===== config.mk =====
export PLATFORM = ihp-sg13g2
export DESIGN_NAME = run_detect
export DESIGN_NICKNAME = d
export VERILOG_FILES = /design/src/rtl/run_detect.sv
export SDC_FILE = /design/constraint.sdc
export NUM_CORES = 1
export LEC_CHECK = 0
export BUFFER_PORTS_ARGS = -buffer_cell sg13g2_buf_2
export CAP_MARGIN = 0
export CELL_PAD_IN_SITES_DETAIL_PLACEMENT = 1
export CELL_PAD_IN_SITES_GLOBAL_PLACEMENT = 2
export CORE_MARGIN = 24
export CORE_UTILIZATION = 35
export CTS_CLUSTER_DIAMETER = 60
export DETAILED_ROUTE_END_ITERATION = 16
export PLACE_DENSITY_LB_ADDON = 0.1
export SYNTH_ARGS = -nofsm -noshare
export SYNTH_HDL_FRONTEND = slang
export SYNTH_SLANG_ARGS = --single-unit

===== constraint.sdc =====
create_clock -name ck -period 1.9 [get_ports ck]
set_clock_uncertainty 0.2 [all_clocks]
set_input_delay 0.38 -clock ck [delete_from_list [all_inputs] [get_ports ck]]
set_output_delay 0.38 -clock ck [all_outputs]
set_load 0.03 [all_outputs]

===== src/rtl/run_detect.sv =====
// Serial run-length detector: counts consecutive hits of a selectable polarity
// and raises a Mealy match output in ONCE, REPEAT or LEVEL mode.
module run_detect #(
  parameter int CNT_W  = 4,
  parameter int MCNT_W = 8
) (
  input  logic              ck,
  input  logic              rst,
  input  logic              vld,
  input  logic              din,
  input  logic              pol,
  input  logic [CNT_W-1:0]  thr,
  input  logic [1:0]        mode,
  input  logic              cnt_clr,
  output logic              dout,
  output logic [CNT_W-1:0]  run_len,
  output logic [MCNT_W-1:0] match_cnt
);

  typedef enum logic [1:0] {
    M_ONCE   = 2'd0,
    M_REPEAT = 2'd1,
    M_LEVEL  = 2'd2,
    M_RSVD   = 2'd3
  } mode_e;

  localparam logic [CNT_W-1:0]  CMAX = '1;
  localparam logic [CNT_W-1:0]  CONE = {{(CNT_W-1){1'b0}}, 1'b1};
  localparam logic [MCNT_W-1:0] MMAX = '1;
  localparam logic [MCNT_W-1:0] MONE = {{(MCNT_W-1){1'b0}}, 1'b1};

  function automatic logic [CNT_W-1:0] sat_inc_c(input logic [CNT_W-1:0] v);
    return (v == CMAX) ? CMAX : v + CONE;
  endfunction

  function automatic logic [MCNT_W-1:0] sat_inc_m(input logic [MCNT_W-1:0] v);
    return (v == MMAX) ? MMAX : v + MONE;
  endfunction

  logic [CNT_W-1:0]  run_q, run_d, ph_q, ph_d, thr_m1;
  logic [MCNT_W-1:0] mcnt_q, mcnt_d;
  logic              hit, miss, en, fire_once, fire_rep, fire_lvl;

  always_comb begin
    hit       = vld & (din == pol);
    miss      = vld & (din != pol);
    thr_m1    = thr - CONE;
    en        = hit & ~rst & (thr != '0);
    fire_once = en & (run_q == thr_m1);
    fire_rep  = en & (ph_q == thr_m1);
    fire_lvl  = en & (run_q >= thr_m1);

    dout = 1'b0;
    case (mode_e'(mode))
      M_ONCE:   dout = fire_once;
      M_REPEAT: dout = fire_rep;
      M_LEVEL:  dout = fire_lvl;
      default:  dout = 1'b0;
    endcase

    // ph tracks the repeat phase in every mode so a live switch to REPEAT
    // lines up with the hits already seen in the current run.
    run_d = run_q;
    ph_d  = ph_q;
    if (hit) begin
      run_d = sat_inc_c(run_q);
      ph_d  = fire_rep ? '0 : sat_inc_c(ph_q);
    end else if (miss) begin
      run_d = '0;
      ph_d  = '0;
    end

    mcnt_d = mcnt_q;
    if (cnt_clr)   mcnt_d = '0;
    else if (dout) mcnt_d = sat_inc_m(mcnt_q);
  end

  always_ff @(posedge ck) begin
    if (rst) begin
      run_q  <= '0;
      ph_q   <= '0;
      mcnt_q <= '0;
    end else begin
      run_q  <= run_d;
      ph_q   <= ph_d;
      mcnt_q <= mcnt_d;
    end
  end

  assign run_len   = run_q;
  assign match_cnt = mcnt_q;

endmodule

* Word level (Yosys, flattened, before mapping) *
Cells that the tools add are included.

storage, ports and cells
  output and inout port bits = 13
  register bits = 16
  logic and storage cells = 37

cells by class
  magnitude comparators = 1
  reduce and logical (&&, ||, !) cells = 4
  bitwise logic cells = 8
  $add $sub $neg = 4
  multiplexer cells = 8
  equal/unequal tests = 9

operator list
  cell                                                  number
  two-way mux 4 bit                                     6
  adder 4 x 1 -> 4 bit (second input constant)          2
  adder 8 x 1 -> 8 bit (second input constant)          1
  equality test 4 bit                                   2
  equality test 4 bit (second input constant)           2
  equality test 8 bit (second input constant)           1
  two-way mux 8 bit                                     1
  AND 1 bit                                             7
  >= comparator 4 bit                                   1
  nonzero test 4 bit                                    1
  subtractor 4 x 1 -> 4 bit (second input constant)     1
  case mux 1 bit (3 select lines)                       1
  equality test 2 x 1 -> 1 bit (second input constant)  1
  equality test 2 bit (second input constant)           1
  logical NOT 2 bit                                     1
  nonzero test 2 bit                                    1
  OR reduction 2 bit                                    1
  equality test 1 bit                                   1
  inequality test 1 bit                                 1
  inverter 1 bit                                        1

* Depth between registers and ports, before layout *
Gate-level depths: netlist of the first run.

  word-level depth = 7
  gate-level depth with buffers = 9
  depth with buffers taken out = 6

* Worst setup path after synthesis of the first run *
Ideal clock, no wire load.

  path kind = input to output
  from = input port thr[1]
  to = output port dout
  path buffers = 2
  stages on the path = 7
  path slack = 25 ps
  data arrival time = 1295 ps
  cells stage by stage = buf_8 > or3_1 > nand2_1 > mux2_1 > nor3_2 > or2_2 > buf_8

on the way
  word-level cells in the longest chain between the ends = 4

RTL lines
  what                                                                    line        text
  start: declaration                                                      12          input logic [CNT_W-1:0] thr,
  subtractor 4 x 1 -> 4 bit / nonzero test 4 bit (equally long branches)  47, 48
  >= comparator 4 bit, or another cell as far along                       51          fire_lvl = en & (run_q >= thr_m1);
  AND 1 bit, on equally long branches                                     51, 49, 50
  case mux 1 bit (3 select lines) *                                       54          case (mode_e'(mode))
  end: declaration                                                        15          output logic dout,

Mark *: on every way between the ends. The rest lies on a longest branch, timed or not.

* Final worst setup path of the first run *
Same ends and word-level chain as after synthesis.

==> metrics.md, run 1 <==
| Metric | Value |
|---|---|
| Crit path kind | `input port to output port` |
| Root buf cell | `buf_4` |
| FF-to-FF End | `match_cnt[5]` |
| Final slew viol count | `0` |
| Post-Route WL | `~4900 um` |
| Mapped Area | `between 2000 and 2500 sq um` |
| Via count of the first global-routing pass | `around 1300` |
| Max-fanout violation count | `0` |
| Share of cells above drive strength 1 | `0.1635` |
| Die ar. | `15740 sq um` |
| Yosys reg bits | `16` |
| Post-Synthesis Cells | `149` |
| Syn_area_per_cell | `14.09 sq um` |
| Row cnt | `19` |
| Largest net degree at the start of global routing | `9` |
| Sequential element share of the synthesized area | `0.3734` |
| I/O Buffers | `24` |
| Warnings, synthesis | `1` |
| Peak Freq | `roughly 540 MHz` |
| Worst-path fanout max | `8` |
| Sw Ratio | `0.1740` |
| Crit. End Element | `output port` |
| Fin crit share | `0.9773` |
| Die W | `approximately 130 um` |
| Logic pwr share | `0.104` |
| Cell Pwr Density | `around 270 nW/um^2` |
| Relative slew slack | `0.8612` |
| Startpoint Class | `input port` |
| Routed Antenna Nets | `0` |
| Reg-to-reg slack, setup | `a little over 0.3 ns` |
| Initial drt markers | `52` |
| First-pass GRT wire length | `7776 um` |
| GR Overflow Total | `0` |
| Fillers | `about 410` |
| R2R depth | `7` |
| Worst path required time | `approximately 1.3 ns` |
| Cts hold-fix bufs | `0` |
| Final hold vios | `0` |
| RR Startpoint | `ph_q[2]` |
| Arrival time at the worst endpoint | `1.28 ns` |
| Yosys cell types | `29` |
| Die boundary height | `about 130 um` |
| Worst VDD drop | `between 1000 and 1500 uV` |
| Sw Pwr | `roughly 0.00012 W` |
| Share of power burned in registers | `0.647` |
| Worst min path class | `flip-flop to flip-flop` |
| Internal power | `just under 0.0006 W` |
| DRC | `0` |
| CORE AREA | `between 5000 and 6000 sq um` |
| Num tapcells | `0` |
| Clock power share | `0.250` |
| WL/cell | `~24 um` |
| Area post-placement | `roughly 2500 sq um` |
| RSZ-0062 raised after global routing | `true` |
| Starting density of the core | `0.3782` |
| Syn-to-layout area delta | `25.93%` |
| Fin nets | `222` |
| Final instance area | `between 2000 and 3000 sq um` |
| CP Launch Point | `thr[1]` |
| CP endpoint | `dout` |
| CTS max path bufs | `2` |
| Initial antenna violation count | `0` |
| Post-layout util | `0.4763` |
| # setup viols final | `0` |
| Worst skew pair latency | `between 0.15 and 0.2 ns` |
| H-tree lvl count | `2` |
| CTS tree | `built` |
| Clock transition at the registers of the reported paths | `~0.040 ns` |
| Leak Pwr | `~170 nW` |
| IO Pins | `25` |
| Total global-route track usage | `0.04450` |
| Diode count | `0` |
| Clock Sinks | `16` |
| Worst slew pin tran | `about 0.35 ns` |
| Max-Cap Viols | `0` |
| Num CTS Buffers | `5` |
| Vias | `1200` |
| Gpl congestion | `between 0.4 and 0.5` |
| Drt pass-1 iters | `4` |
| Post-layout min period | `1.857 ns` |
| Hpwl dp | `roughly 4000 um` |
| Total power | `0.0007162 W` |
| Status | `finished, final reports clean` |
| Vias per inst | `5.769` |
[flip-flops by register name, indices dropped and copies added (netlist names)]
register,count
match_cnt,8
run_len,4
ph_q,4
[metrics by stage]
stage | worst slack [ns] | hold slack (ns) | cells | setup TNS, ns
global placement | -0.006192 | 0.1044 | 201 | -0.006192
detailed placement | -0.007556 | 0.1150 | 201 | -0.007556
finish | 0.04304 | 0.1264 | 208 | 0
global route | -0.02856 | 0.1438 | 208 | -0.02856
CTS | 0.001363 | 0.1323 | 206 | 0
floorplan | 0.02544 | 0.1383 | 164 | 0
[worst max-delay path, stage by stage]
cell     delay (ns)
buf_16         0.06
or3_1          0.18
buf_1          0.08
nand2_1        0.06
mux2_1         0.18
nor3_2         0.12
or2_2          0.13
buf_8          0.08
[layout make-up]
cell class	instances	area, sq um	share of cell area
Tie cell	16	116.1	0.04393
Clock buffer	5	72.58	0.02745
Multi-Input combinational cell	111	1138	0.4303
Inverter	16	87.09	0.03294
Sequential cell	16	783.8	0.2965
Timing Repair Buffer	44	446.3	0.1688
[placed cells by master (no fill, tap or decap), types with 5 or more instances in the layout]
cell       n
buf_1     18
a21oi_1    6
nor2_1     9
nand2_1   10
a221oi_1  11
buf_2     22
dfrbpq_1  16
inv_1     16
o21ai_1   21
and2_1     7
buf_4      5
or2_1      5
tiehi     16
nor2b_1    8
[what timing repair did]
| item | in CTS | in global routing |
|---|---|---|
| setup buffers | 0 | 2 |
| endpoints found under the setup margin | 1 | 1 |
| resized for setup | 0 | 8 |
| pin swaps | 3 | 6 |
| gates cloned | 0 | 0 |
[synthesized netlist by cell type (all sizes together)]
library cell,instances,area share
nor4,3,0.016
nand2,10,0.035
a21o,2,0.012
dfrbpq,16,0.37
a22oi,2,0.010
buf,5,0.040
a21oi,6,0.026
inv,16,0.041
nor2b,8,0.035
mux2,3,0.026
nand3,4,0.017
xnor2,1,0.0069
nor3,2,0.012
or3,2,0.012
a221oi,11,0.076
and2,7,0.030
xor2,2,0.014
tiehi,1,0.0035
nand2b,4,0.017
nor2,9,0.031
o21ai,21,0.091
nand3b,2,0.012
and3,4,0.024
and4,1,0.0069
or2,7,0.032
[power groups by stage]
stage | Clock [W] | Combinational [W] | Sequential, W
detailed placement | 0 | 0.0000658 | 0.000468
finish | 0.000179 | 0.0000742 | 0.000463
global placement | 0 | 0.0000642 | 0.000468
CTS | 0.000182 | 0.0000662 | 0.000463
global route | 0.000198 | 0.0000817 | 0.000463
floorplan | 0 | 0.0000391 | 0.000470
[metal layers]
metal | vias up | global-route usage | wire length [um]
Metal1 | 645 | - | -
Metal2 | 545 | 0.1227 | 2896
Metal3 | 10 | 0.06244 | 1961
Metal4 | 0 | 0 | 45
Metal5 | - | 0 | 0
[kinds of logic after synthesis]
kind of cell	share of synthesized area
compound gates	0.2152
xor+xnor	0.02074
buf+inv	0.08125
flops	0.3734
mux	0.02593
other cells	0.003457
simple gates	0.2800
[worst min-delay path by stage]
stage | start | end | slack (ns) | cells after the start
finish | match_cnt[4] | match_cnt[4] | 0.13 | 2
global route | rst | ph_q[3] | 0.14 | 2
detailed placement | match_cnt[4] | match_cnt[4] | 0.11 | 2
floorplan | ph_q[0] | ph_q[0] | 0.14 | 2
CTS | match_cnt[4] | match_cnt[4] | 0.13 | 2
global placement | match_cnt[4] | match_cnt[4] | 0.10 | 2
Note: power is estimated with default switching activity, not from simulation.
==> run 2, diff against run 1 <==
Settings changed: CORE_ASPECT_RATIO set to 1.4.
==> metrics.md, run 2 (synthesis results as in run 1) <==
| Metric | Value |
|---|---|
| Status | `finished, final reports clean` |
| Final hold vios | `0 (unchanged)` |
| Worst path max stage delay | `0.17 ns (about the same)` |
| Cell Pwr Density | `269.4 nW/um^2 (-0.55%)` |
| Syn-to-layout area delta | `27.40%` |
| Critical Path, Cell by Cell | `buf_8 > or3_1 > mux2_1 > nand3_1 > a221oi_1 > or2_2 > buf_8` |
| CP bufs+invs | `2 (-1)` |
| CTS tree | `built` |
| Relative slew slack | `0.8664 (+0.005247)` |
| Area post-placement | `2453 sq um (-0.88%)` |
| Row cnt | `23 (+4)` |
| WL/cell | `24.61 um (+4.4%)` |
| Vias per inst | `5.772 (about the same)` |
| Root buf cell | `buf_4` |
| Drt pass-1 iters | `4 (unchanged)` |
| Most common cell after layout, fill and taps aside | `buf_2` |
| CP top delay family | `simple AND/OR/NAND/NOR gates` |
| Vias | `1189 (-0.92%)` |
| Die W | `113.5 um (-9.6%)` |
| Worst VDD drop | `1406 uV (+11%)` |
| Fin crit share | `0.9623 (-0.01507)` |
| Pre-CTS setup slack | `-0.02077 ns (-0.01322 ns)` |
| Die ar. | `15840 sq um (+0.67%)` |
| Crit path kind | `input port to output port` |
| DRC | `0 (unchanged)` |
| CORE AREA | `5675 sq um (+2.3%)` |
| Worst skew pair latency | `0.18 ns (about the same)` |
| Final instance area | `2674 sq um (+1.2%)` |
| WP depth | `7 (-1)` |
| Slowest-stage cell, CP | `or3_1` |
| # setup viols final | `0 (unchanged)` |
| Startpoint Class | `input port` |
| CP endpoint | `dout` |
| Worst path required time | `1.32 ns (about the same)` |
| CTS max path bufs | `2 (unchanged)` |
| Worst slew pin tran | `0.3350 ns (-0.01316 ns)` |
| Max FFs per register | `8 (unchanged)` |
| Routed Antenna Nets | `0 (unchanged)` |
| First-pass GRT wire length | `8085 um (+4.0%)` |
| Largest net degree at the start of global routing | `9 (unchanged)` |
| Initial antenna violation count | `0 (unchanged)` |
| Worst-path fanout max | `7 (-1)` |
| Num tapcells | `0 (unchanged)` |
| Crit. End Element | `output port` |
| Gpl congestion | `0.4671 (-3.8%)` |
| Via count of the first global-routing pass | `1267 (+0.56%)` |
| Reg-to-reg slack, setup | `0.21 ns (-0.10 ns)` |
| Hpwl dp | `4131 um (+4.5%)` |
| GR Overflow Total | `0 (unchanged)` |
| Clock Sinks | `16 (unchanged)` |
| CP Launch Point | `thr[0]` |
| Max-fanout violation count | `0 (unchanged)` |
| Share of cells above drive strength 1 | `0.1942 (+0.03071)` |
| Clock transition at the registers of the reported paths | `0.04 ns (about the same)` |
| Post-Route WL | `5069 um (+3.4%)` |
| FF-to-FF End | `ph_q[1]` |
| IO Pins | `25 (unchanged)` |
| Num CTS Buffers | `5 (unchanged)` |
| H-tree lvl count | `2 (unchanged)` |
| Most common cell on crit path | `buf_8` |
| R2R depth | `9 (+2)` |
| Final WS setup | `0.07169 ns (+0.02864 ns)` |
| Starting density of the core | `0.3699 (-0.008343)` |
| Max-Cap Viols | `0 (unchanged)` |
| Leak Pwr | `176.8 nW (+3.4%)` |
| Cts hold-fix bufs | `0 (unchanged)` |
| I/O Buffers | `24 (unchanged)` |
| Arrival time at the worst endpoint | `1.25 ns (-0.03 ns)` |
| Post-layout min period | `1.828 ns (-0.02864 ns)` |
| Worst min path class | `flip-flop to flip-flop` |
| Diode count | `0 (unchanged)` |
| Peak Freq | `547.0 MHz (+1.6%)` |
| Total global-route track usage | `0.04666 (+0.002160)` |
| RR Startpoint | `ph_q[2]` |
| Final slew viol count | `0 (unchanged)` |
| Fin nets | `220 (-0.90%)` |
| Die boundary height | `139.6 um (+11%)` |
| Initial drt markers | `125 (+140%)` |
| Commonest cells after routing, fill and taps aside | `buf_2 (22), o21ai_1 (21), inv_1 (16), tiehi (16), buf_1 (15)` |
run 2: where the power goes:
| part | internal, W | switching (W) | total [W] |
|---|---|---|---|
| clock network | 0.0000964 | 0.0000816 | 0.000178 |
| registers | 0.000460 | 0.00000460 | 0.000465 |
| logic | 0.0000371 | 0.0000403 | 0.0000774 |
| total | 0.000594 | 0.000126 | 0.000721 |
run 2: tightest hold or removal path, cell delays in order (launching register included):
cell	delay [ns]
dfrbpq_1	0.19
inv_1	0.04
a221oi_1	0.06
run 2: worst min path at each step:
stage	from	endpoint	cells after the start
floorplan	ph_q[0]	ph_q[0]	2
global placement	match_cnt[4]	match_cnt[4]	2
detailed placement	match_cnt[4]	match_cnt[4]	2
CTS	match_cnt[4]	match_cnt[4]	2
global route	rst	run_len[1]	2
finish	match_cnt[4]	match_cnt[4]	2
run 2: final cells by class:
class                   instances  area [sq um]
flip-flops and latches         16         787.5
multi-input cells             111          1163
tie cells                      16         116.1
clock buffers                   5         72.58
fillers                       425          3001
repair buffers                 42         448.2
inverters                      16         87.09
run 2: routing by layer:
metal   up-vias  routed length [um]  share of wire  global-route usage
Metal3       10                1800           0.36             0.05896
Metal5        -                   0              0                   0
Metal1      639                   -              -                   -
Metal2      540                3230           0.64              0.1360
Metal4        0                  39         0.0077                   0
run 2: through the flow:
step	total power [W]	hold WS, ns	TNS (ns)	std cells	util
2_1_floorplan	0.0005089	0.1383	0	164	-
3_3_place_gp	0.0005331	0.1017	0	198	0.4322
3_5_place_dp	0.0005347	0.1107	-0.02832	198	0.4322
4_1_cts	0.0007155	0.1221	0	205	0.4524
5_1_grt	0.0007529	0.1443	-0.0009274	206	0.4712
6_report	0.0007205	0.1178	0	206	0.4712
run 2: repair_timing:
action | in CTS | in global routing
setup endpoints to repair | 1 | 1
setup buffers | 2 | 1
pin swaps | 4 | 4
resized for setup | 3 | 13
==> run 3, diff against run 2 <==
Settings changed: CORE_UTILIZATION 35 to 36, CTS_BUF_LIST set to sg13g2_buf_4.
==> metrics.md, run 3 (synthesis results as in run 1) <==
| Metric | Value |
|---|---|
| Status | `finished, final reports clean` |
| Max FFs per register | `8 (unchanged)` |
| Crit path kind | `input port to output port` |
| Hpwl dp | `4109 um (-0.54%)` |
| Total power | `0.0007228 W (+0.31%)` |
| Most common cell after layout, fill and taps aside | `buf_2` |
| Cts hold-fix bufs | `0 (unchanged)` |
| Root buf cell | `buf_4` |
| Worst VDD drop | `5441 uV (+290%)` |
| FF-to-FF End | `ph_q[3]` |
| Die ar. | `15570 sq um (-1.7%)` |
| Row cnt | `23 (unchanged)` |
| Worst min path class | `flip-flop to flip-flop` |
| Metal3 wire length | `1724 um (-4.2%)` |
| Reg-to-reg slack, setup | `0.25 ns (+0.04 ns)` |
| Hold wc startpoint | `match_cnt[2]` |
| Final hold vios | `0 (unchanged)` |
| RR Startpoint | `ph_q[0]` |
| Num tapcells | `0 (unchanged)` |
| CTS tree | `built` |
| R2R depth | `8 (-1)` |
| Max-fanout violation count | `0 (unchanged)` |
| Gpl congestion | `0.4914 (+5.2%)` |
| Vias per inst | `5.711 (-1.1%)` |
| Die boundary height | `138.4 um (-0.92%)` |
| Cell Pwr Density | `267.9 nW/um^2 (-0.57%)` |
| Num CTS Buffers | `5 (unchanged)` |
| Slowest-stage cell, CP | `a221oi_1` |
| CP bufs+invs | `4 (+2)` |
| Via count of the first global-routing pass | `1201 (-5.2%)` |
| TNS Setup | `0 ns (unchanged)` |
| Final instance area | `2698 sq um (+0.88%)` |
| H-tree lvl count | `2 (unchanged)` |
| Fin nets | `225 (+2.3%)` |
| Max-Cap Viols | `0 (unchanged)` |
| Total global-route track usage | `0.04687 (+0.0002117)` |
| Area post-placement | `2493 sq um (+1.6%)` |
| I/O Buffers | `24 (unchanged)` |
| Final slew viol count | `0 (unchanged)` |
| First-pass GRT wire length | `7948 um (-1.7%)` |
| DRC | `0 (unchanged)` |
| Crit. End Element | `output port` |
| CTS max path bufs | `2 (unchanged)` |
| # setup viols final | `0 (unchanged)` |
| Commonest cells after routing, fill and taps aside | `buf_2 (25), o21ai_1 (21), buf_1 (18)` |
| Hold endpoint | `match_cnt[2]` |
| Worst skew pair latency | `0.19 ns (about the same)` |
| Largest net degree at the start of global routing | `9 (unchanged)` |
| Routed Antenna Nets | `0 (unchanged)` |
| Worst-path fanout max | `5 (-2)` |
| Worst slew pin tran | `0.3500 ns (+0.01503 ns)` |
| Fillers | `427 (+0.47%)` |
| Die W | `112.5 um (-0.81%)` |
| Clock transition at the registers of the reported paths | `0.04 ns (about the same)` |
| Wl on Metal2 | `3132 um (-3.0%)` |
| Hold path cells | `2 (unchanged)` |
| Metal4 wire len | `131 um (+240%)` |
| Relative slew slack | `0.8604 (-0.005995)` |
| Worst path required time | `1.32 ns (about the same)` |
| Drt pass-1 iters | `4 (unchanged)` |
| Register area | `785.6 sq um (-0.23%)` |
| CP top delay family | `buffers and inverters` |
| Syn-to-layout area delta | `28.52%` |
| Initial antenna violation count | `0 (unchanged)` |
| CORE AREA | `5592 sq um (-1.5%)` |
| Share of cells above drive strength 1 | `0.1848 (-0.009341)` |
| Worst path max stage delay | `0.23 ns (+0.06 ns)` |
| IO Pins | `25 (unchanged)` |
| Leak Pwr | `169.6 nW (-4.1%)` |
| Starting density of the core | `0.3754 (+0.005521)` |
| WL/cell | `23.64 um (-3.9%)` |
| Arrival time at the worst endpoint | `1.26 ns (about the same)` |
| Diode count | `0 (unchanged)` |
| Vias | `1205 (+1.3%)` |
| Clock Sinks | `16 (unchanged)` |
| Initial drt markers | `113 (-9.6%)` |
| Post-layout min period | `1.844 ns (+0.01560 ns)` |
| RSZ-0062 raised after global routing | `true` |
| Peak Freq | `542.3 MHz (-0.85%)` |
| Fin crit share | `0.9705 (+0.008210)` |
| Post-Route WL | `4988 um (-1.6%)` |
| Critical Path, Cell by Cell | `buf_16 > buf_2 > buf_1 > nand3b_1 > o21ai_1 > a221oi_1 > nor3_2 > or2_2 > buf_8` |
| GR Overflow Total | `0 (unchanged)` |
| Multi-input logic area | `1141 sq um (-1.9%)` |
| Startpoint Class | `input port` |
| Fin Hold WS | `0.1164 ns (-0.001321 ns)` |
[run 3: changes by cell type in the layout (fill, tap and decap cells not counted)]
cell      delta
nor4_1       +2
buf_2        +3
buf_8        -2
dfrbpq_1     +1
nor4_2       -2
buf_1        +3
buf_16       +1
dfrbpq_2     -1
[run 3: how the worst max path moves through the flow]
stage	start	endpoint	slack, ns	depth (start not counted)
2_1_floorplan	thr[1]	dout	0.03	7
3_3_place_gp	thr[1]	dout	0.03	7
3_5_place_dp	thr[1]	dout	-0.01	9
4_1_cts	thr[1]	dout	0.007	9
5_1_grt	thr[2]	dout	-0.005	7
6_report	thr[1]	dout	0.06	9
[run 3: per-layer routing]
metal | global-route usage | share of wire
Metal2 | 0.1403 | 0.63
Metal3 | 0.05642 | 0.35
Metal4 | 0 | 0.026
Metal5 | 0 | 0
[run 3: power by group]
part / switching (W) / internal [W]
clock network: 0.0000852 / 0.0000965
logic: 0.0000383 / 0.0000386
registers: 0.00000426 / 0.000460
[run 3: tightest hold or removal path: stages (launching register included)]
cell and delay [ns]:
dfrbpq_1 0.18, inv_1 0.04, a221oi_1 0.06
[run 3: metrics by stage]
| stage | cells | util | setup WS (ns) |
|---|---|---|---|
| floorplan | 164 | - | 0.02544 |
| global placement | 203 | 0.4458 | 0.02831 |
| detailed placement | 203 | 0.4458 | -0.01217 |
| CTS | 209 | 0.4601 | 0.007450 |
| global route | 211 | 0.4825 | -0.005000 |
| finish | 211 | 0.4825 | 0.05609 |
[run 3: repair_timing]
item,in CTS,in global routing
setup buffers,1,2
gates cloned,0,0
resized for setup,0,13
pin swaps,2,6
setup endpoints to repair,1,1
[run 3: layout make-up]
type | instances | area share
tie cells | 16 | 0.04304
multi-input cells | 111 | 0.4230
repair buffers | 47 | 0.1836
clock buffers | 5 | 0.02690
flip-flops and latches | 16 | 0.2912
inverters | 16 | 0.03228
